The PDK used here is IHP SG13G2 with a modified .lib file: the timing, capacitance and power values were changed, while the .lef, .gds and wire RC files are unchanged. All results below are for the modified .lib, and differ from what the original PDK gives.

## src/rtl/debounce_scheduler.sv

```systemverilog
// debounce_scheduler
//   Time-multiplexed debouncer for CHANNELS independent inputs. Each input is
//   synchronized, then one shared comparator/incrementer walks all channels
//   in a sweep started by a prescaler tick. A channel's output follows its
//   synchronized input only after STABLE consecutive differing samples.
//
// Parameters
//   CHANNELS  number of filtered inputs (>= 1)
//   DIV       tick period in clk cycles; 0 = bypass (out = synchronized in, registered)
//   STABLE    consecutive differing samples needed to flip an output (>= 1)
//
// Ports
//   clk      clock, rising edge
//   rst      synchronous, active-high reset
//   in       raw asynchronous inputs, bit i = channel i
//   out      registered filtered levels
//   change   one-cycle pulse on the bit whose out toggled (at most one high)
//   busy     high while a sweep is in progress
//   overrun  sticky: a tick arrived while a sweep was still running
//
// Build option
//   DEBOUNCE_CHANGE_EN  when defined, change pulses are generated; otherwise
//                       change is tied to 0 and out behaves identically.
module debounce_scheduler #(
    parameter int CHANNELS = 4,
    parameter int DIV      = 20,
    parameter int STABLE   = 3
) (
    input  logic                clk,
    input  logic                rst,
    input  logic [CHANNELS-1:0] in,
    output logic [CHANNELS-1:0] out,
    output logic [CHANNELS-1:0] change,
    output logic                busy,
    output logic                overrun
);

    // Two-flop synchronizer; nothing downstream ever looks at raw in.
    logic [CHANNELS-1:0] sync1, sync2;

    always_ff @(posedge clk) begin
        if (rst) begin
            sync1 <= '0;
            sync2 <= '0;
        end else begin
            sync1 <= in;
            sync2 <= sync1;
        end
    end

    generate
        if (DIV == 0) begin : g_bypass
            // No filtering: one register stage after the synchronizer.
            always_ff @(posedge clk) begin
                if (rst) out <= '0;
                else     out <= sync2;
            end

            assign change  = '0;
            assign busy    = 1'b0;
            assign overrun = 1'b0;
        end else begin : g_sched
            localparam int PW  = (DIV > 1) ? $clog2(DIV) : 1;
            localparam int CHW = (CHANNELS > 1) ? $clog2(CHANNELS) : 1;
            localparam int CW  = $clog2(STABLE + 1);

            typedef enum logic {IDLE, SCAN} state_t;

            state_t                        state, state_nx;
            logic [CHW-1:0]                ch, ch_nx;
            logic [PW-1:0]                 presc;
            logic                          tick;
            logic [CHANNELS-1:0][CW-1:0]   cnt;
            logic [CHANNELS-1:0]           out_r;
            logic                          ovr_r;
            logic                          diff, hit;
            logic [CW-1:0]                 cnt_inc;

            // Free-running prescaler; tick marks the DIV-1 -> 0 wrap.
            assign tick = (presc == PW'(DIV - 1));

            always_ff @(posedge clk) begin
                if (rst)       presc <= '0;
                else if (tick) presc <= '0;
                else           presc <= presc + 1'b1;
            end

            always_ff @(posedge clk) begin
                if (rst) begin
                    state <= IDLE;
                    ch    <= '0;
                end else begin
                    state <= state_nx;
                    ch    <= ch_nx;
                end
            end

            // Ticks seen in SCAN are dropped here; they only feed overrun.
            always_comb begin
                state_nx = state;
                ch_nx    = ch;
                busy     = 1'b0;
                case (state)
                    IDLE: begin
                        if (tick) begin
                            state_nx = SCAN;
                            ch_nx    = '0;
                        end
                    end
                    SCAN: begin
                        busy = 1'b1;
                        if (ch == CHW'(CHANNELS - 1)) begin
                            state_nx = IDLE;
                            ch_nx    = '0;
                        end else begin
                            ch_nx = ch + 1'b1;
                        end
                    end
                    default: begin
                        state_nx = IDLE;
                        ch_nx    = '0;
                    end
                endcase
            end

            // Shared slot datapath: only channel ch is looked at this cycle.
            // cnt never holds STABLE, so cnt_inc always fits in CW bits.
            assign diff    = sync2[ch] ^ out_r[ch];
            assign cnt_inc = cnt[ch] + CW'(1);
            assign hit     = diff && (cnt_inc == CW'(STABLE));

            always_ff @(posedge clk) begin
                if (rst) begin
                    cnt   <= '0;
                    out_r <= '0;
                    ovr_r <= 1'b0;
                end else begin
                    if (state == SCAN && tick) ovr_r <= 1'b1;
                    if (state == SCAN) begin
                        // Any agreeing sample wipes the run: no partial credit.
                        if (!diff) begin
                            cnt[ch] <= '0;
                        end else if (hit) begin
                            cnt[ch]   <= '0;
                            out_r[ch] <= sync2[ch];
                        end else begin
                            cnt[ch] <= cnt_inc;
                        end
                    end
                end
            end

            assign out     = out_r;
            assign overrun = ovr_r;

`ifdef DEBOUNCE_CHANGE_EN
            // One slot per cycle means at most one bit is ever set here.
            logic [CHANNELS-1:0] chg_r;

            always_ff @(posedge clk) begin
                if (rst) begin
                    chg_r <= '0;
                end else begin
                    chg_r <= '0;
                    if (state == SCAN && hit) chg_r[ch] <= 1'b1;
                end
            end

            assign change = chg_r;
`else
            assign change = '0;
`endif
        end
    endgenerate

endmodule

```

## config.mk

```make
export PLATFORM = ihp-sg13g2
export DESIGN_NAME = debounce_scheduler
export DESIGN_NICKNAME = d
export VERILOG_FILES = /design/src/rtl/debounce_scheduler.sv
export SDC_FILE = /design/constraint.sdc
export NUM_CORES = 1
export LEC_CHECK = 0
export BUFFER_PORTS_ARGS = -buffer_cell sg13g2_buf_2
export CELL_PAD_IN_SITES_DETAIL_PLACEMENT = 0
export CELL_PAD_IN_SITES_GLOBAL_PLACEMENT = 1
export CORE_MARGIN = 20
export CORE_UTILIZATION = 52
export CTS_BUF_LIST = sg13g2_buf_4 sg13g2_buf_8
export DETAILED_ROUTE_END_ITERATION = 10
export GPL_TIMING_DRIVEN = 0
export LIB_FILES = /design/modified/sg13g2_stdcell_typ_1p20V_25C.lib
export MAX_ROUTING_LAYER = Metal4
export PLACE_DENSITY = 0.92
export SLEW_MARGIN = 20
export SYNTH_ARGS = -nofsm -noshare
export SYNTH_HDL_FRONTEND = slang
export SYNTH_SLANG_ARGS = --single-unit
```

## constraint.sdc

```tcl
create_clock -name clk -period 4.1 [get_ports clk]
set_clock_uncertainty 0.2 [all_clocks]
set_input_delay 0.41 -clock clk [delete_from_list [all_inputs] [get_ports clk]]
set_output_delay 0.41 -clock clk [all_outputs]
set_load 0.02 [all_outputs]
```

## ihp-sg13g2_excerpts/config.mk

```make
# From ihp-sg13g2/config.mk (excerpt)
# A value set with ?= is a default, which the design's own settings replace.
export DONT_USE_CELLS += \
sg13g2_lgcp_1 \
sg13g2_sighold \
sg13g2_slgcp_1 \
sg13g2_dfrbp_2
export IO_PLACER_V ?= Metal2
export IO_PLACER_H ?= Metal3
export CORE_MARGIN ?= 17.5
export PLACE_DENSITY ?= 0.65
export MIN_ROUTING_LAYER    ?= Metal2
export MAX_ROUTING_LAYER    ?= Metal5
```

## ihp-sg13g2_excerpts/tech.lef

```lef
# From ihp-sg13g2/lef/sg13g2_tech.lef (excerpt)
LAYER Metal1
  TYPE ROUTING ;
  DIRECTION HORIZONTAL ;
  PITCH 0.42 ;
  WIDTH 0.16 ;
END Metal1
LAYER Metal2
  TYPE ROUTING ;
  DIRECTION VERTICAL ;
  PITCH 0.48 ;
  WIDTH 0.20 ;
END Metal2
LAYER Metal3
  TYPE ROUTING ;
  DIRECTION HORIZONTAL ;
  PITCH 0.42 ;
  WIDTH 0.20 ;
END Metal3
LAYER Metal4
  TYPE ROUTING ;
  DIRECTION VERTICAL ;
  PITCH 0.48 ;
  WIDTH 0.20 ;
END Metal4
LAYER Metal5
  TYPE ROUTING ;
  DIRECTION HORIZONTAL ;
  PITCH 0.42 ;
  WIDTH 0.20 ;
END Metal5
# From ihp-sg13g2/lef/sg13g2_stdcell.lef (excerpt)
SITE CoreSite
  CLASS CORE ;
  SIZE 0.48 BY 3.78 ;
END CoreSite
```

## ihp-sg13g2_excerpts/setRC.tcl

```tcl
# From ihp-sg13g2/setRC.tcl (excerpt)
# kohm/um and pF/um, for estimates until the routed wires are extracted.
set_layer_rc -layer Metal2 -resistance 2.53519E-03 -capacitance 1.69121E-04
set_layer_rc -layer Metal3 -resistance 1.54329E-03 -capacitance 1.82832E-04
set_layer_rc -layer Metal4 -resistance 6.31424E-04 -capacitance 1.66454E-04
set_layer_rc -layer Metal5 -resistance 6.84051E-04 -capacitance 8.57431E-05
set_wire_rc -signal -resistance 2.07259E-03 -capacitance 1.73072E-04
set_wire_rc -clock -resistance 2.48603E-03 -capacitance 1.44812E-04
```

## ihp-sg13g2_excerpts/modified/cells.lib

```liberty
/* Modified .lib (not the original IHP SG13G2 values) */
/* Excerpt of the modified library that the flow read. Cells: for some kinds of gate, the type with
   the most instances after synthesis of run 1. It also covers part of the worst setup path after
   layout of run 1. Delay tables are given for some arcs of that path, cut to the rows and columns
   near its slews and loads. Of an arc's conditions, only those that set its delay on the path are
   kept. Further tables are examples, with their first few index points only. Everything else is
   left out. */
/* /design/modified/sg13g2_stdcell_typ_1p20V_25C.lib (modified) */
library (sg13g2_stdcell_typ_1p20V_25C) {
  delay_model : table_lookup;
  capacitive_load_unit (1,pf);
  leakage_power_unit : "1pW";
  time_unit : "1ns";
  voltage_unit : "1V";
  nom_voltage : 1.2;
  power_lut_template (POWER_7x7ds1) {
    variable_1 : input_transition_time;
    variable_2 : total_output_net_capacitance;
  }
  lu_table_template (TIMING_DELAY_7x7ds1) {
    variable_1 : input_net_transition;
    variable_2 : total_output_net_capacitance;
  }
  power_lut_template (passive_POWER_7x1ds1) {
    variable_1 : input_transition_time;
  }
  cell (sg13g2_a21oi_1) {
    area : 9.072;
    cell_leakage_power : 157.978;
    pin (Y) {
      direction : "output";
      function : "!((A1*A2)+B1)";
      timing () {
        related_pin : "A1";
        timing_sense : negative_unate;
        timing_type : combinational;
        cell_rise (TIMING_DELAY_7x7ds1) {
          index_1 ("0.0186, 0.0966");
          index_2 ("0.001, 0.0234");
          values ( \
            "0.0703653, 0.268054", \
            "0.108972, 0.316743" \
          );
        }
      }
      internal_power () {
        related_pin : "B1";
        rise_power (POWER_7x7ds1) {
          index_1 ("0.0186, 0.0966, 0.174");
          index_2 ("0.001, 0.0234, 0.039");
          values ( \
            "0.00218273, 0.00261823, 0.00257806", \
            "0.00212488, 0.00237601, 0.00242276", \
            "0.00227476, 0.0023015, 0.00235942" \
          );
        }
      }
    }
    pin (A1) {
      direction : "input";
      capacitance : 0.00235086;
      rise_capacitance : 0.00232902;
      fall_capacitance : 0.0023727;
    }
    pin (A2) {
      direction : "input";
      capacitance : 0.0023786;
      rise_capacitance : 0.00241474;
      fall_capacitance : 0.00234246;
    }
    pin (B1) {
      direction : "input";
      capacitance : 0.00224507;
      rise_capacitance : 0.00230006;
      fall_capacitance : 0.00219008;
    }
  }
  cell (sg13g2_and2_1) {
    area : 9.072;
    cell_leakage_power : 298.614;
    pin (X) {
      direction : "output";
      function : "(A*B)";
      timing () {
        related_pin : "A";
        timing_sense : positive_unate;
        timing_type : combinational;
        cell_rise (TIMING_DELAY_7x7ds1) {
          index_1 ("0.0186, 0.0966, 0.174");
          index_2 ("0.001, 0.0234, 0.039");
          values ( \
            "0.0735902, 0.149941, 0.198451", \
            "0.109321, 0.186752, 0.235178", \
            "0.132768, 0.211116, 0.259793" \
          );
        }
      }
    }
    pin (A) {
      direction : "input";
      capacitance : 0.00213575;
      rise_capacitance : 0.00213727;
      fall_capacitance : 0.00213422;
    }
    pin (B) {
      direction : "input";
      capacitance : 0.00213034;
      rise_capacitance : 0.00217518;
      fall_capacitance : 0.0020855;
    }
  }
  cell (sg13g2_buf_1) {
    area : 7.2576;
    cell_leakage_power : 232.769;
    pin (X) {
      direction : "output";
      function : "A";
    }
    pin (A) {
      direction : "input";
      capacitance : 0.00217285;
      rise_capacitance : 0.00220102;
      fall_capacitance : 0.00214469;
    }
  }
  cell (sg13g2_buf_16) {
    area : 45.36;
    pin (X) {
      direction : "output";
      function : "A";
      timing () {
        related_pin : "A";
        timing_sense : positive_unate;
        timing_type : combinational;
        cell_rise (TIMING_DELAY_7x7ds1) {
          index_1 ("0.0966, 0.174");
          index_2 ("0.001, 0.3744, 0.624");
          values ( \
            "0.0964183, 0.173839, 0.219126", \
            "0.121567, 0.201064, 0.24615" \
          );
        }
      }
    }
    pin (A) {
      direction : "input";
      capacitance : 0.0163679;
      rise_capacitance : 0.0166424;
      fall_capacitance : 0.0160934;
    }
  }
  cell (sg13g2_dfrbpq_1) {
    area : 48.9888;
    cell_leakage_power : 658.566;
    pin (Q) {
      direction : "output";
      function : "IQ";
      timing () {
        related_pin : "CLK";
        timing_sense : non_unate;
        timing_type : rising_edge;
        cell_rise (TIMING_DELAY_7x7ds1) {
          index_1 ("0.0186, 0.0966");
          index_2 ("0.0234, 0.039");
          values ( \
            "0.217125, 0.259575", \
            "0.254508, 0.297071" \
          );
        }
      }
    }
    pin (CLK) {
      direction : "input";
      capacitance : 0.00229883;
      rise_capacitance : 0.00246456;
      fall_capacitance : 0.00210549;
      internal_power () {
        rise_power (passive_POWER_7x1ds1) {
          index_1 ("0.0186, 0.0966");
          values ( \
            "0.0178958, 0.01727" \
          );
        }
      }
    }
    pin (D) {
      direction : "input";
      capacitance : 0.00117828;
      rise_capacitance : 0.00116991;
      fall_capacitance : 0.00118667;
    }
    pin (RESET_B) {
      direction : "input";
      capacitance : 0.00422193;
      rise_capacitance : 0.00423017;
      fall_capacitance : 0.00421506;
    }
    ff (IQ,IQN) {
      clear : "RESET_B'";
      clocked_on : "CLK";
      next_state : "D";
    }
  }
  cell (sg13g2_inv_1) {
    area : 5.4432;
    cell_leakage_power : 81.9042;
    pin (Y) {
      direction : "output";
      function : "!(A)";
      timing () {
        related_pin : "A";
        timing_sense : negative_unate;
        timing_type : combinational;
        cell_rise (TIMING_DELAY_7x7ds1) {
          index_1 ("0.0186, 0.0966, 0.174");
          index_2 ("0.001, 0.0234");
          values ( \
            "0.031464, 0.129892", \
            "0.0609451, 0.19489", \
            "0.0756727, 0.246376" \
          );
        }
      }
    }
    pin (A) {
      direction : "input";
      capacitance : 0.00309685;
      rise_capacitance : 0.00315274;
      fall_capacitance : 0.00304097;
    }
  }
  cell (sg13g2_mux2_1) {
    area : 18.144;
    cell_leakage_power : 497.605;
    pin (X) {
      direction : "output";
      function : "(!S*A0)+(S*A1)";
      timing () {
        related_pin : "A0";
        timing_sense : positive_unate;
        timing_type : combinational;
        cell_rise (TIMING_DELAY_7x7ds1) {
          index_1 ("0.174, 0.3294, 0.6408");
          index_2 ("0.001, 0.0234");
          values ( \
            "0.158346, 0.240378", \
            "0.198169, 0.281837", \
            "0.253339, 0.344116" \
          );
        }
      }
    }
    pin (A0) {
      direction : "input";
      capacitance : 0.00322544;
      rise_capacitance : 0.00327469;
      fall_capacitance : 0.00317617;
    }
    pin (A1) {
      direction : "input";
      capacitance : 0.00334615;
      rise_capacitance : 0.0033952;
      fall_capacitance : 0.00329709;
    }
    pin (S) {
      direction : "input";
      capacitance : 0.00585836;
      rise_capacitance : 0.00591204;
      fall_capacitance : 0.00580467;
    }
  }
  cell (sg13g2_mux4_1) {
    area : 38.1024;
    pin (X) {
      direction : "output";
      function : "(A0*(!S0*!S1))+(A1*(S0*!S1))+(A2*(!S0*S1))+(A3*(S0*S1))";
      timing () {
        related_pin : "S0";
        timing_sense : negative_unate;
        timing_type : combinational;
        when : "(A2 * !A3 * S1)";
        cell_fall (TIMING_DELAY_7x7ds1) {
          index_1 ("0.174, 0.3294");
          index_2 ("0.001, 0.0234");
          values ( \
            "0.301235, 0.394864", \
            "0.344344, 0.437752" \
          );
        }
      }
    }
    pin (A0) {
      direction : "input";
      capacitance : 0.00322758;
      rise_capacitance : 0.00327802;
      fall_capacitance : 0.00317715;
    }
    pin (A1) {
      direction : "input";
      capacitance : 0.0032013;
      rise_capacitance : 0.00324864;
      fall_capacitance : 0.00315397;
    }
    pin (A2) {
      direction : "input";
      capacitance : 0.00322602;
      rise_capacitance : 0.00327445;
      fall_capacitance : 0.00317759;
    }
    pin (A3) {
      direction : "input";
      capacitance : 0.00329766;
      rise_capacitance : 0.00334473;
      fall_capacitance : 0.00325058;
    }
    pin (S0) {
      direction : "input";
      capacitance : 0.00956858;
      rise_capacitance : 0.0114036;
      fall_capacitance : 0.0077336;
    }
    pin (S1) {
      direction : "input";
      capacitance : 0.00582094;
      rise_capacitance : 0.00588503;
      fall_capacitance : 0.00575685;
    }
  }
  cell (sg13g2_nand2_1) {
    area : 7.2576;
    cell_leakage_power : 131.618;
    pin (Y) {
      direction : "output";
      function : "!(A*B)";
      timing () {
        related_pin : "A";
        timing_sense : negative_unate;
        timing_type : combinational;
        cell_rise (TIMING_DELAY_7x7ds1) {
          index_1 ("0.0186, 0.0966, 0.174");
          index_2 ("0.001, 0.0234");
          values ( \
            "0.0293062, 0.11205", \
            "0.0563802, 0.167072", \
            "0.0698913, 0.210667" \
          );
        }
      }
    }
    pin (A) {
      direction : "input";
      capacitance : 0.00251076;
      rise_capacitance : 0.00254705;
      fall_capacitance : 0.00247447;
    }
    pin (B) {
      direction : "input";
      capacitance : 0.00259096;
      rise_capacitance : 0.00269355;
      fall_capacitance : 0.00248837;
    }
  }
  cell (sg13g2_nor2b_1) {
    area : 9.072;
    cell_leakage_power : 298.291;
    pin (Y) {
      direction : "output";
      function : "!(A+!B_N)";
      timing () {
        related_pin : "B_N";
        timing_sense : positive_unate;
        timing_type : combinational;
        cell_rise (TIMING_DELAY_7x7ds1) {
          index_1 ("0.0186, 0.0966");
          index_2 ("0.001, 0.0234");
          values ( \
            "0.103522, 0.292607", \
            "0.151818, 0.341258" \
          );
        }
      }
      internal_power () {
        related_pin : "B_N";
        rise_power (POWER_7x7ds1) {
          index_1 ("0.0186, 0.0966");
          index_2 ("0.001, 0.0234");
          values ( \
            "0.00637413, 0.00661847", \
            "0.00622858, 0.00654134" \
          );
        }
      }
    }
    pin (A) {
      direction : "input";
      capacitance : 0.0026019;
      rise_capacitance : 0.00266767;
      fall_capacitance : 0.00253613;
    }
    pin (B_N) {
      direction : "input";
      capacitance : 0.00201668;
      rise_capacitance : 0.00204356;
      fall_capacitance : 0.00198981;
    }
  }
  cell (sg13g2_nor3_2) {
    area : 16.3296;
    pin (Y) {
      direction : "output";
      function : "!(A+B+C)";
      timing () {
        related_pin : "A";
        timing_sense : negative_unate;
        timing_type : combinational;
        cell_rise (TIMING_DELAY_7x7ds1) {
          index_1 ("0.0186, 0.0966, 0.174");
          index_2 ("0.001, 0.0468, 0.078");
          values ( \
            "0.100541, 0.395299, 0.593034", \
            "0.136642, 0.434694, 0.633145", \
            "0.158076, 0.465996, 0.664504" \
          );
        }
      }
    }
    pin (A) {
      direction : "input";
      capacitance : 0.00512612;
      rise_capacitance : 0.00506758;
      fall_capacitance : 0.00518467;
    }
    pin (B) {
      direction : "input";
      capacitance : 0.0051191;
      rise_capacitance : 0.00511763;
      fall_capacitance : 0.00512056;
    }
    pin (C) {
      direction : "input";
      capacitance : 0.00495895;
      rise_capacitance : 0.0051114;
      fall_capacitance : 0.00480648;
    }
  }
  cell (sg13g2_o21ai_1) {
    area : 9.072;
    cell_leakage_power : 211.489;
    pin (Y) {
      direction : "output";
      function : "!((A1+A2)*B1)";
      timing () {
        related_pin : "A1";
        timing_sense : negative_unate;
        timing_type : combinational;
        cell_rise (TIMING_DELAY_7x7ds1) {
          index_1 ("0.0186, 0.0966");
          index_2 ("0.001, 0.0234, 0.039");
          values ( \
            "0.0608258, 0.203501, 0.301195", \
            "0.086767, 0.232989, 0.330942" \
          );
        }
      }
    }
    pin (A1) {
      direction : "input";
      capacitance : 0.00367499;
      rise_capacitance : 0.00377596;
      fall_capacitance : 0.00357402;
    }
    pin (A2) {
      direction : "input";
      capacitance : 0.00364125;
      rise_capacitance : 0.00384502;
      fall_capacitance : 0.00343749;
    }
    pin (B1) {
      direction : "input";
      capacitance : 0.0034985;
      rise_capacitance : 0.00359659;
      fall_capacitance : 0.00340041;
    }
  }
  cell (sg13g2_tiehi) {
    area : 7.2576;
    cell_leakage_power : 119.616;
    pin (L_HI) {
      direction : "output";
      function : "1";
    }
  }
  cell (sg13g2_xnor2_1) {
    area : 14.5152;
    cell_leakage_power : 227.877;
    pin (Y) {
      direction : "output";
      function : "!(A^B)";
      timing () {
        related_pin : "B";
        timing_sense : positive_unate;
        timing_type : combinational;
        when : "A";
        cell_fall (TIMING_DELAY_7x7ds1) {
          index_1 ("0.0186, 0.0966, 0.174");
          index_2 ("0.001, 0.0234");
          values ( \
            "0.0884861, 0.200724", \
            "0.127868, 0.243074", \
            "0.15344, 0.270069" \
          );
        }
      }
    }
    pin (A) {
      direction : "input";
      capacitance : 0.0053407;
      rise_capacitance : 0.00537223;
      fall_capacitance : 0.00530917;
    }
    pin (B) {
      direction : "input";
      capacitance : 0.00483389;
      rise_capacitance : 0.00485413;
      fall_capacitance : 0.00481366;
    }
  }
}
```

Results with the modified .lib:
== Yosys cells after proc, flatten, opt, wreduce, memory -nomap -nowiden ==
Index checks and enable logic that the tools add are counted.
Word-level totals
  register bits: 29
  input port bits: 6
  output and inout bits: 10
  word-level logic and storage cells: 50
Cells by class
  add/subtract/negate cells: 3
  order comparisons: 2
  eq/ne operators: 4
  mux-type cells: 21
  bitwise logic cells: 4
  reductions and logical operators: 5
Operator list (number)
  $mux W8: 2
  $and A8 B8 Y8: 1
  $bwmux W8: 1
  $mux W2: 4
  $not A8 Y8: 1
  $mux W1: 6
  $add A5 B1 Y5 const B: 1
  $eq A5 B5 Y1 const B: 1
  $add A2 B1 Y2 const B: 2
  $bmux W1 S2: 2
  $bmux W2 S2: 1
  $bwmux W4: 1
  $demux W2 S2: 1
  $eq A2 B2 Y1 const B: 2
  $pmux W2 S2: 1
  $logic_and A1 B1 Y1: 3
  $lt A2 B3 Y1 const B: 1
  $reduce_and A3 Y1: 1
  $demux W1 S2: 1
  $ge A2 B1 Y1 const B: 1
  $ne A2 B2 Y1 const B: 1
  $pmux W1 S2: 1
  $reduce_or A2 Y1: 1
  $not A1 Y1: 1
  $xor A1 B1 Y1: 1

== Depth between registers and ports, before layout ==
Gate-level depths: netlist of run 1.
  depth in word-level cells: 8
  gate-level depth with buffers: 7

== Least setup slack after synthesis of run 1 ==
No wires, ideal clock.
  kind: reg-to-reg
  from: register g_sched.ch[0]
  to: register g_sched.cnt[5] (netlist bit)
  arrival: 1.261 ns
  data required time: 3.773 ns
  slack: 2.512 ns
  stages on the path, launching flop included: 7
  cells stage by stage: dfrbpq_1 buf_16 mux4_1 xnor2_1 nor3_2 mux2_1 nor2b_1
Between the ends
  longest elaborated chain between the ends: 8
RTL lines
  from (decl): RTL line 70  | logic [CHW-1:0] ch, ch_nx;
  from (signal assigned): RTL line 94  | ch <= ch_nx;
  $lt A2 B3 Y1 (implied by the code) / $ge A2 B1 Y1 (equally long branches): RTL line 142, 144, 147
  $logic_and A1 B1 Y1 (implied by the code): RTL line 142, 144, 147
  $mux W2 (implied by the code): RTL line 142, 144, 147
  $demux W2 S2: RTL line 142, 144, 147
  $not A8 Y8 (no line)
  $and A8 B8 Y8 (no line)
  $mux W8: RTL line 143  | end else if (hit) begin
  $mux W8 (*): RTL line 141  | if (!diff) begin
  to (signal, indexed assignment): RTL line 147  | cnt[ch] <= cnt_inc;
  to (decl): RTL line 73  | logic [CHANNELS-1:0][CW-1:0] cnt;
Every way passes the cells marked *; elsewhere a longest branch is shown, timed or not. The select of a mux whose other input is x is not followed.
A chain may end at the register's enable or synchronous reset.

== Worst setup path after layout of run 1 ==
Same ends and word-level chain as after synthesis.

== Use of the excerpt's cells after synthesis of run 1 ==
Cells by type
  dfrbpq_1: number 29, area of all instances 1420.7 um^2
  nor2b_1: number 21, area of all instances 190.5 um^2
  a21oi_1: number 16, area of all instances 145.2 um^2
  nand2_1: number 9, area of all instances 65.3 um^2
  mux2_1: number 8, area of all instances 145.2 um^2
  buf_1: number 7, area of all instances 50.8 um^2
  inv_1: number 4, area of all instances 21.8 um^2
  mux4_1: number 3, area of all instances 114.3 um^2
  xnor2_1: number 3, area of all instances 43.5 um^2
  o21ai_1: number 3, area of all instances 27.2 um^2
  nor3_2: number 2, area of all instances 32.7 um^2
  and2_1: number 2, area of all instances 18.1 um^2
  buf_16: number 1, area of all instances 45.4 um^2
  tiehi: number 1, area of all instances 7.3 um^2
  types not in the excerpt (11): number 26, area of all instances 244.9 um^2
  all cells: number 135, area of all instances 2572.8 um^2

== Cell delays on the worst setup path of the routed design of run 1 ==
Extracted parasitics: loads include the wires, and delays are computed at the effective capacitance, not at the whole load.
Launch
  kind: reg-to-reg
  clock arrival at the launching flip-flop: 0.2121 ns
Arc by arc
  dfrbpq_1: arc CLK->Q, transitions rise->rise, input wire delay 0.0000 ns, input slew 0.0339 ns, fanout 2, output load 0.0314 pF, cell delay 0.2458 ns
  buf_16: arc A->X, transitions rise->rise, input wire delay 0.0004 ns, input slew 0.1300 ns, fanout 3, output load 0.0160 pF, cell delay 0.1104 ns
  buf_1: arc A->X, transitions rise->rise, input wire delay 0.0002 ns, input slew 0.0242 ns, fanout 8, output load 0.0522 pF, cell delay 0.2038 ns
  mux4_1: arc S0->X, transitions rise->fall, input wire delay 0.0009 ns, input slew 0.2237 ns, fanout 2, output load 0.0097 pF, cell delay 0.3513 ns
  xnor2_1: arc B->Y, transitions fall->fall, input wire delay 0.0001 ns, input slew 0.0695 ns, fanout 3, output load 0.0182 pF, cell delay 0.2017 ns
  nor3_2: arc A->Y, transitions fall->rise, input wire delay 0.0002 ns, input slew 0.1535 ns, fanout 4, output load 0.0227 pF, cell delay 0.2969 ns
  mux2_1: arc A0->X, transitions rise->rise, input wire delay 0.0003 ns, input slew 0.2528 ns, fanout 1, output load 0.0033 pF, cell delay 0.1872 ns
  nor2b_1: arc B_N->Y, transitions rise->rise, input wire delay 0.0000 ns, input slew 0.0412 ns, fanout 1, output load 0.0041 pF, cell delay 0.1434 ns
End of the path
  arrival: 1.9546 ns
  data required time: 3.9879 ns
  slack: 2.0333 ns

Results with the modified .lib:
==> impl_results.md, run 1 <==
- Status: finished, final reports clean
- Synthesis warning total: 1
- Worst-Skew Late Latency: 0.22 ns
- First-pass GRT wire length: 6.21 mm
- Startpoint class of the critical path: flop
- Unrepaired setup endpoints after global routing: false
- Slew @ Worst Pin: 0.372 ns
- Tcrit/Tclk final: 0.504
- Sw frac: 0.0919
- DRT antenna net count: 0
- I/O pin count: 16
- Num CTS Buffers: 9
- Global placement routability congestion: 0.618
- Most frequent cells in the layout: dfrbpq_1, tiehi, nor2b_1
- Main synth FF type: dfrbpq_1
- Clock power share: 0.188
- Die Area: 12200 sq um
- Fill cells: 209
- Core area: 4500 sq um
- DRT iter0 DRCs: 28
- Sequential-to-total area share from yosys stat: 0.552
- CTS tree: built
- Initial antenna violation count: 0
- Syn Area/Cell: 19.1 sq um
- Fin util: 0.686
- Depth of the CTS H-tree: 3
- # clock sinks: 29
- Multi-input gate area: 996 sq um
- # resized after CTS: 0
- Routed WL: 3.67 mm
- GRT overflow: 0
- Routed WL per cell: 18.8 microns
- Starting Density: 0.571
- Root buffer selected by CTS: buf_4
- DR DRC count: 0
- Port buffer count: 11
- Max-cap viol count: 0
- Post-synthesis register bit count: 29
- Post-synth top area share: 0.552
- Worst EP arrival: 1.95 ns
- Worst IR Drop VDD: 1.81 mV
- Leading area contributor after synthesis: dfrbpq_1
- CP Max Fanout: 8
- Setup tns final: 0 ns
- Max_slew headroom: 0.852
- Final hold violations: 0
- HP Class: flop to flop
- WS Path Type: flop to flop
- Post-DP HPWL: 2.84 mm
- Tmin final: 2.07 ns
- FF/Latch Area: 1420 sq um
- Final cell count without fillers: 195
- Site Rows: 17
- Ant diodes: 0
- Final Max Tran Viols: 0
- Worst EP required: 3.99 ns
- Pins over their fanout limit: 0
- Layout cell share with drive strength beyond 1: 0.133
- Cell Area, Synth: 2570 sq um
- Vias in the first global route: 1089
- Seq pwr share: 0.789
- Pwr Density: 259 nW/um^2
- DRT Pass-1 Iters: 4
- Combinational share of power: 0.023
- Die width: 110 microns
- Dpl cells: 183
- Setup bufs post-CTS: 0
- Tapcells: 0
- Vias per cell: 5.04
- Mapped Cells: 135
- Clk slew on worst S/H paths: 0.04 ns
- CTS Hold Bufs: 0
- Maximum root-to-sink buffer count: 2
- Layout area overhead: 20.0%
- P_int: 0.727 mW
- Critical Path End Type: flop
- Synth cell types: 25
- Largest net degree at the start of global routing: 9
- Max Fclk: 0.484 GHz
- Fin nets: 200
- Chip height: 110 microns
- Leakage: 205 nW
- Synth area leaders: dfrbpq_1, nor2b_1, a21oi_1
- Final setup fails: 0
- Tot GR Track Use: 0.0649
- P_sw: 0.0735 mW
- Via count: 982
[metal layers]
layer   vias to the layer above  track usage  wire length, microns  share of wire
Metal1                      559            -                     -              -
Metal3                        4       0.0780                  1690           0.46
Metal5                        -            -                     0              0
Metal2                      419        0.112                  1960           0.53
Metal4                        0            0                    18         0.0049
[worst paths after layout]
path            startpoint             end  slack, ns  depth (start not counted)
min reg2reg       sync1[1]        sync2[1]       0.08                          1
max          g_sched.ch[0]  g_sched.cnt[5]       2.03                          7
min               sync1[1]        sync2[1]       0.08                          1
max reg2reg  g_sched.ch[0]  g_sched.cnt[5]       2.03                          7
[cell usage after synthesis (all sizes together) (2+ instances only)]
master	count
dfrbpq	29
nor2b	21
a21oi	16
buf	10
mux2	9
nand2	9
nor2	9
nand2b	5
nor3	5
inv	4
mux4	3
o21ai	3
xnor2	3
and2	2
nand4	2
[flip-flops by register name (all words and copies together) (netlist names)]
| register | flops |
|---|---|
| out | 4 |
| sync1 | 4 |
| g_sched.ch | 2 |
| g_sched.state | 1 |
| g_sched.cnt | 8 |
| overrun | 1 |
| sync2 | 4 |
| g_sched.presc | 5 |
[power by group through the flow]
| stage | Sequential (mW) | Combinational [mW] | Clock (mW) |
|---|---|---|---|
| 6_report | 0.632 | 0.0186 | 0.150 |
| 3_5_place_dp | 0.638 | 0.0177 | 0 |
| 4_1_cts | 0.631 | 0.0179 | 0.154 |
| 2_1_floorplan | 0.638 | 0.0137 | 0 |
| 5_1_grt | 0.631 | 0.0210 | 0.168 |
| 3_3_place_gp | 0.638 | 0.0166 | 0 |
[cell type report]
class                      count  share of cell area
buffer                        10              0.0388
clock buffer                   9              0.0423
clock inverter                 3             0.00529
inverter                       4             0.00705
multi-input combinational     90               0.323
sequential                    29               0.460
tie                           33              0.0776
timing repair buffer          17              0.0464
[logic make-up (layout without fill, tap and decap cells)]
kind of cell | after synthesis | after routing | share of synthesized area
AO/OA/AOI/OAI | 19 | 19 | 0.0670
XOR/XNOR | 4 | 4 | 0.0226
buffers and inverters | 14 | 43 | 0.0550
flip-flops | 29 | 29 | 0.552
multiplexers | 12 | 12 | 0.109
other | 2 | 33 | 0.00564
AND/OR/NAND/NOR | 55 | 55 | 0.189
[critical path, stage by stage (launching register included)]
cell      delay [ns]
dfrbpq_1        0.25
buf_16          0.11
buf_1           0.20
mux4_1          0.35
xnor2_1         0.20
nor3_2          0.30
mux2_1          0.19
nor2b_1         0.14
[metrics by stage]
step           power (mW)  instance area (sq um)  hold WS [ns]  setup WS [ns]
6_report            0.800                   3090        0.0820           2.03
2_1_floorplan       0.651                   2800        0.0691           2.51
3_3_place_gp        0.654                   2900        0.0702           2.38
4_1_cts             0.803                   3090        0.0826           2.05
3_5_place_dp        0.656                   2940        0.0733           2.07
5_1_grt             0.820                   3090        0.0937           1.88
Note: power is estimated with default switching activity, not from simulation.
==> run 2: changes to the inputs <==
--- a/config.mk
+++ b/config.mk
@@ -9,13 +9,13 @@
 export CELL_PAD_IN_SITES_DETAIL_PLACEMENT = 0
 export CELL_PAD_IN_SITES_GLOBAL_PLACEMENT = 1
 export CORE_MARGIN = 20
-export CORE_UTILIZATION = 52
+export CORE_UTILIZATION = 44
 export CTS_BUF_LIST = sg13g2_buf_4 sg13g2_buf_8
 export DETAILED_ROUTE_END_ITERATION = 10
 export GPL_TIMING_DRIVEN = 0
 export LIB_FILES = /design/modified/sg13g2_stdcell_typ_1p20V_25C.lib
 export MAX_ROUTING_LAYER = Metal4
-export PLACE_DENSITY = 0.92
+export PLACE_DENSITY = 0.83
 export SLEW_MARGIN = 20
 export SYNTH_ARGS = -nofsm -noshare
 export SYNTH_HDL_FRONTEND = slang
==> constraint.sdc (replaced) <==
create_clock -name clk -period 1.9 [get_ports clk]
set_clock_uncertainty 0.2 [all_clocks]
set_input_delay 0.19 -clock clk [delete_from_list [all_inputs] [get_ports clk]]
set_output_delay 0.19 -clock clk [all_outputs]
set_load 0.02 [all_outputs]
Results with the modified .lib:
==> impl_results.md, run 2 (synthesized netlist as in run 1, its figures left out) <==
- Status: finished, final reports clean
- Seq pwr share: 0.783 (-0.006)
- Routed WL per cell: 19.7 microns (+4.5%)
- Largest Register: g_sched.cnt
- Chip height: 116 microns (+5.6%)
- Starting Density: 0.472 (-0.0990)
- Dpl ws: -0.101 ns (-2.17 ns)
- Die Area: 13600 sq um (+11%)
- Clk slew on worst S/H paths: 0.04 ns (about the same)
- Num CTS Buffers: 9 (unchanged)
- Site Rows: 19 (+2)
- Fill cells: 278 (+33%)
- Max-cap viol count: 0 (unchanged)
- Via count: 1023 (+4.2%)
- Max_slew headroom: 0.829 (-0.0223)
- Metal2 wire length: 2.32 mm (+18%)
- DR DRC count: 0 (unchanged)
- Worst IR Drop VDD: 3.94 mV (+120%)
- Final Max Tran Viols: 0 (unchanged)
- Port buffer count: 11 (unchanged)
- Most common cell after layout, fill and taps aside: tiehi
- Ant diodes: 0 (unchanged)
- Worst EP arrival: 1.71 ns (-0.24 ns)
- P_int: 1.57 mW (+120%)
- Finished layout cell area: 3220 sq um (+4.3%)
- Worst-Skew Late Latency: 0.23 ns (about the same)
- Combinational share of power: 0.027 (+0.004)
- Depth of the CTS H-tree: 3 (unchanged)
- Dpl cells: 183 (unchanged)
- CP Max Fanout: 8 (unchanged)
- Routed WL: 3.99 mm (+8.8%)
- Fin nets: 208 (+4.0%)
- Final cell count without fillers: 203 (+4.1%)
- Crit-path slowest cell: mux4_1
- Bufs and invs on worst path: 3 (+1)
- Core area: 5450 sq um (+21%)
- Startpoint class of the critical path: flop
- CTS tree: built
- First-pass GRT wire length: 6.53 mm (+5.2%)
- Pwr Density: 540 nW/um^2 (+110%)
- DRT iter0 DRCs: 49 (+75%)
- Crit path largest cell delay: 0.28 ns (-0.07 ns)
- DRT Pass-1 Iters: 4 (unchanged)
- Most frequent cells in the layout: tiehi, dfrbpq_1, nor2b_1
- Tmin final: 1.81 ns (-0.259 ns)
- Largest register FFs: 8 (unchanged)
- Root buffer selected by CTS: buf_4
- Critical R2R Launch: g_sched.ch[0]
- Pins over their fanout limit: 0 (unchanged)
- WS Path Type: flop to flop
- Maximum root-to-sink buffer count: 2 (unchanged)
- Max Fclk: 0.553 GHz (+14%)
- Metal3 wire length: 1.63 mm (-3.8%)
- Tapcells: 0 (unchanged)
- Metal4 Routed Length: 49 microns (+170%)
- DRT antenna net count: 0 (unchanged)
- Layout area overhead: 25.2%
- Tcrit/Tclk final: 0.951 (+0.447)
- Worst EP required: 1.80 ns (-2.19 ns)
- Post-DP HPWL: 2.96 mm (+4.4%)
- I/O pin count: 16 (unchanged)
- Sw frac: 0.0949 (+0.00303)
- Setup WS post-layout: 0.0925 ns (-1.94 ns)
- Global placement routability congestion: 0.597 (-3.5%)
- Final setup fails: 0 (unchanged)
- Multi-input gate area: 1010 sq um (+1.1%)
- CP Cell Sequence: buf_16 > buf_8 > mux4_1 > xnor2_1 > nor3_2 > buf_1 > nand2b_1 > a21oi_1
- Vias in the first global route: 1052 (-3.4%)
- Leakage: 314 nW (+53%)
- GRT overflow: 0 (unchanged)
- FF/Latch Area: 1420 sq um (+0.13%)
- Initial antenna violation count: 0 (unchanged)
- Highest metal used: Metal4
- Vias per cell: 5.04 (about the same)
- P_sw: 0.165 mW (+120%)
- CP startpoint: g_sched.ch[0]
- Cell family with most CP delay: simple AND/OR/NAND/NOR gates
- Slew @ Worst Pin: 0.428 ns (+0.0558 ns)
- Critical Path End Type: flop
- Clock power share: 0.190 (+0.002)
- HP Class: flop to flop
- Hold wc startpoint: sync1[3]
- Tot GR Track Use: 0.0623 (-0.00257)
- Biggest regs: g_sched.cnt x8, g_sched.presc x5
- Final hold violations: 0 (unchanged)
- Layout cell share with drive strength beyond 1: 0.148 (+0.0144)
- Largest net degree at the start of global routing: 9 (unchanged)
- Die width: 116 microns (+5.6%)
- DP Area: 2940 sq um (unchanged)
- # clock sinks: 29 (unchanged)
## run 2: changes by cell type in the layout (fill, tap and decap cells not counted)
cell           previous run  this run
dfrbpq_1                 29        28
a21oi_2                   0         2
dlygate4sd3_1             0         5
buf_8                     0         1
a21oi_1                  16        14
buf_1                    13        15
dfrbpq_2                  0         1
## run 2: layer usage
layer,track usage,vias up
Metal1,-,575
Metal2,0.124,434
Metal3,0.0628,14
Metal4,0,0
Metal5,-,-
## run 2: repair_timing
action	4_1_cts	5_1_grt
resized for setup	1	5
pin swaps	2	3
endpoints found under the hold margin	7	0
setup endpoints to repair	12	12
setup buffers	0	3
hold buffers	5	0
## run 2: final timing paths
path | slack, ns | to | cells after the start
setup / recovery | 0.09 | g_sched.cnt[2] | 8
hold / removal | 0.08 | sync2[3] | 1
setup reg to reg | 0.09 | g_sched.cnt[2] | 8
hold reg to reg | 0.08 | sync2[3] | 1
## run 2: final cells by class
| type | count | area share |
|---|---|---|
| Buffer | 10 | 0.0372 |
| Inverter | 4 | 0.00676 |
| Clock buffer | 9 | 0.0406 |
| Clock inverter | 3 | 0.00507 |
| Sequential cell | 29 | 0.442 |
| Multi-Input combinational cell | 90 | 0.313 |
| Tie cell | 33 | 0.0744 |
| Timing Repair Buffer | 25 | 0.0817 |
## run 2: worst register-to-register path, stage delays in order, from the launching register on
cell,delay (ns)
dfrbpq_2,0.21
buf_16,0.08
buf_8,0.08
mux4_1,0.28
xnor2_1,0.24
nor3_2,0.28
buf_1,0.13
nand2b_1,0.08
a21oi_1,0.10
## run 2: metrics by stage
step / hold slack [ns] / utilization / TNS (ns) / power [mW]
final: 0.0790 / 0.591 / 0 / 1.74
after floorplan: 0.0691 / - / 0 / 1.41
after global routing: 0.0917 / 0.591 / -0.0932 / 1.78
after detailed placement: 0.0728 / 0.540 / -0.818 / 1.41
after CTS: 0.0782 / 0.582 / 0 / 1.75
after global placement: 0.0706 / 0.532 / 0 / 1.41
## run 2: power groups by stage
stage / logic (mW) / registers (mW) / clock network (mW)
6_report: 0.0467 / 1.36 / 0.330
5_1_grt: 0.0517 / 1.36 / 0.364
4_1_cts: 0.0443 / 1.36 / 0.340
3_5_place_dp: 0.0379 / 1.38 / 0
3_3_place_gp: 0.0358 / 1.38 / 0
2_1_floorplan: 0.0295 / 1.38 / 0
==> run 3: changes to the inputs <==
==> constraint.sdc (replaced) <==
create_clock -name clk -period 1.9 [get_ports clk]
set_clock_uncertainty 0.2 [all_clocks]
set_input_delay 0.57 -clock clk [delete_from_list [all_inputs] [get_ports clk]]
set_output_delay 0.57 -clock clk [all_outputs]
set_load 0.02 [all_outputs]
Results with the modified .lib:
==> impl_results.md, run 3 (synthesized netlist as in run 1, its figures left out) <==
- Reg2reg setup slack: 0.09 ns (about the same)
- Tmin final: 1.81 ns (+0.00241 ns)
- Dpl cells: 183 (unchanged)
- I/O pin count: 16 (unchanged)
- Setup WS post-layout: 0.0901 ns (-0.00241 ns)
- Pwr Density: 552 nW/um^2 (+2.2%)
- Root buffer selected by CTS: buf_4
- Most frequent cells in the layout: tiehi, dfrbpq_1, nor2b_1
- Biggest regs: g_sched.cnt x8, g_sched.presc x5
- Metal4 Routed Length: 57 microns (+16%)
- Worst R2R Path Depth: 7 (-1)
- Slew @ Worst Pin: 0.428 ns (unchanged)
- Layout cell share with drive strength beyond 1: 0.152 (+0.00373)
- Finished layout cell area: 3140 sq um (-2.5%)
- Setup tns final: 0 ns (unchanged)
- Fill cells: 286 (+2.9%)
- Port buffer count: 11 (unchanged)
- DRT Pass-1 Iters: 4 (unchanged)
- Global placement routability congestion: 0.597 (unchanged)
- Startpoint class of the critical path: flop
- Tapcells: 0 (unchanged)
- DRT antenna net count: 0 (unchanged)
- Dpl ws: -0.101 ns (unchanged)
- Initial antenna violation count: 0 (unchanged)
- Hold Path Cell Cnt: 1 (unchanged)
- Num CTS Buffers: 9 (unchanged)
- Status: finished, final reports clean
- Tcrit/Tclk final: 0.953 (+0.00127)
- Die width: 116 microns (unchanged)
- Clk slew on worst S/H paths: 0.04 ns (about the same)
- Fin Hold WS: 0.0790 ns (+0.000000600 ns)
- Metal3 wire length: 1.62 mm (-0.62%)
- Final setup fails: 0 (unchanged)
- Fin nets: 203 (-2.4%)
- Final Max Tran Viols: 0 (unchanged)
- Max-cap viol count: 0 (unchanged)
- Worst EP required: 1.80 ns (about the same)
- Worst-Skew Late Latency: 0.23 ns (about the same)
- Core area: 5450 sq um (unchanged)
- Starting Density: 0.472 (unchanged)
- DR DRC count: 0 (unchanged)
- Site Rows: 19 (unchanged)
- GRT overflow: 0 (unchanged)
- Largest net degree at the start of global routing: 9 (unchanged)
- DRT iter0 DRCs: 69 (+41%)
- WS Path Type: flop to flop
- CP Max Fanout: 8 (unchanged)
- Worst EP arrival: 1.71 ns (about the same)
- Most common cell after layout, fill and taps aside: tiehi
- Leakage: 320 nW (+1.8%)
- Pins over their fanout limit: 0 (unchanged)
- Via count: 1009 (-1.4%)
- Critical R2R Launch: g_sched.ch[0]
- Die Area: 13600 sq um (unchanged)
- Metal2 wire length: 2.28 mm (-1.5%)
- DP Area: 2940 sq um (unchanged)
- HP Class: flop to flop
- Layout area overhead: 22.0%
- Post-DP HPWL: 2.96 mm (unchanged)
- Tot GR Track Use: 0.0620 (-0.000313)
- Maximum root-to-sink buffer count: 2 (unchanged)
- Max_slew headroom: 0.829 (unchanged)
- Final cell count without fillers: 198 (-2.5%)
- Reg2reg end: g_sched.cnt[0]
- Final hold violations: 0 (unchanged)
- Vias in the first global route: 1037 (-1.4%)
- Worst IR Drop VDD: 3.94 mV (about the same)
- CTS tree: built
- Vias per cell: 5.10 (+1.1%)
- Largest Register: g_sched.cnt
- Max Fclk: 0.553 GHz (-0.13%)
- Routed WL per cell: 20.0 microns (+1.6%)
- Routed WL: 3.96 mm (-0.90%)
- Chip height: 116 microns (unchanged)
- Critical Path End Type: flop
- Ant diodes: 0 (unchanged)
- First-pass GRT wire length: 6.46 mm (-1.1%)
- Worst hold endpoint: sync2[3]
- # clock sinks: 29 (unchanged)
- Depth of the CTS H-tree: 3 (unchanged)
- Hold wc startpoint: sync1[3]
- Largest register FFs: 8 (unchanged)
run 3: timing repair:
item / in CTS / in global routing
setup buffers: 0 / 3
hold buffers: 0 / 0
pin swaps: 2 / 3
endpoints found under the setup margin: 12 / 12
resized for setup: 1 / 5
run 3: metrics by stage:
stage / power [mW] / util
detailed placement: 1.41 / 0.540
global placement: 1.41 / 0.532
global route: 1.77 / 0.576
CTS: 1.74 / 0.567
floorplan: 1.41 / -
finish: 1.73 / 0.576
run 3: where the power goes:
group          switching [mW]  internal (mW)
sequential            0.00388           1.36
combinational          0.0204         0.0197
clock                   0.140          0.190
total                   0.164           1.57
run 3: area by class of cell:
cell class	instances	area (sq um)	area share
flip-flops and latches	29	1420	0.453
multi-input cells	90	1010	0.321
repair buffers	20	181	0.0578
clock inverters	3	16.3	0.00520
plain buffers	10	120	0.0382
tie cells	33	240	0.0763
inverters	4	21.8	0.00694
clock buffers	9	131	0.0416
run 3: worst max path at each step:
| stage | from | endpoint |
|---|---|---|
| after detailed placement | g_sched.ch[0] | g_sched.cnt[1] |
| after global placement | g_sched.ch[0] | g_sched.cnt[1] |
| after global routing | g_sched.state | out[1] |
| after CTS | g_sched.ch[0] | g_sched.cnt[1] |
| final | g_sched.ch[0] | g_sched.cnt[0] |
| after floorplan | g_sched.ch[0] | g_sched.cnt[5] |
run 3: worst max-delay path, cell delays in order, from the launching register on:
cell and delay [ns]:
dfrbpq_2 0.21, buf_16 0.08, buf_8 0.08, mux4_1 0.28, xnor2_1 0.24, nor3_2 0.28
mux2_1 0.19, nor2b_1 0.13
run 3: layer usage:
layer / GRT usage / vias up / part of all wire
Metal1: - / 565 / -
Metal4: 0 / 0 / 0.014
Metal3: 0.0633 / 16 / 0.41
Metal2: 0.122 / 428 / 0.58
Metal5: - / - / 0
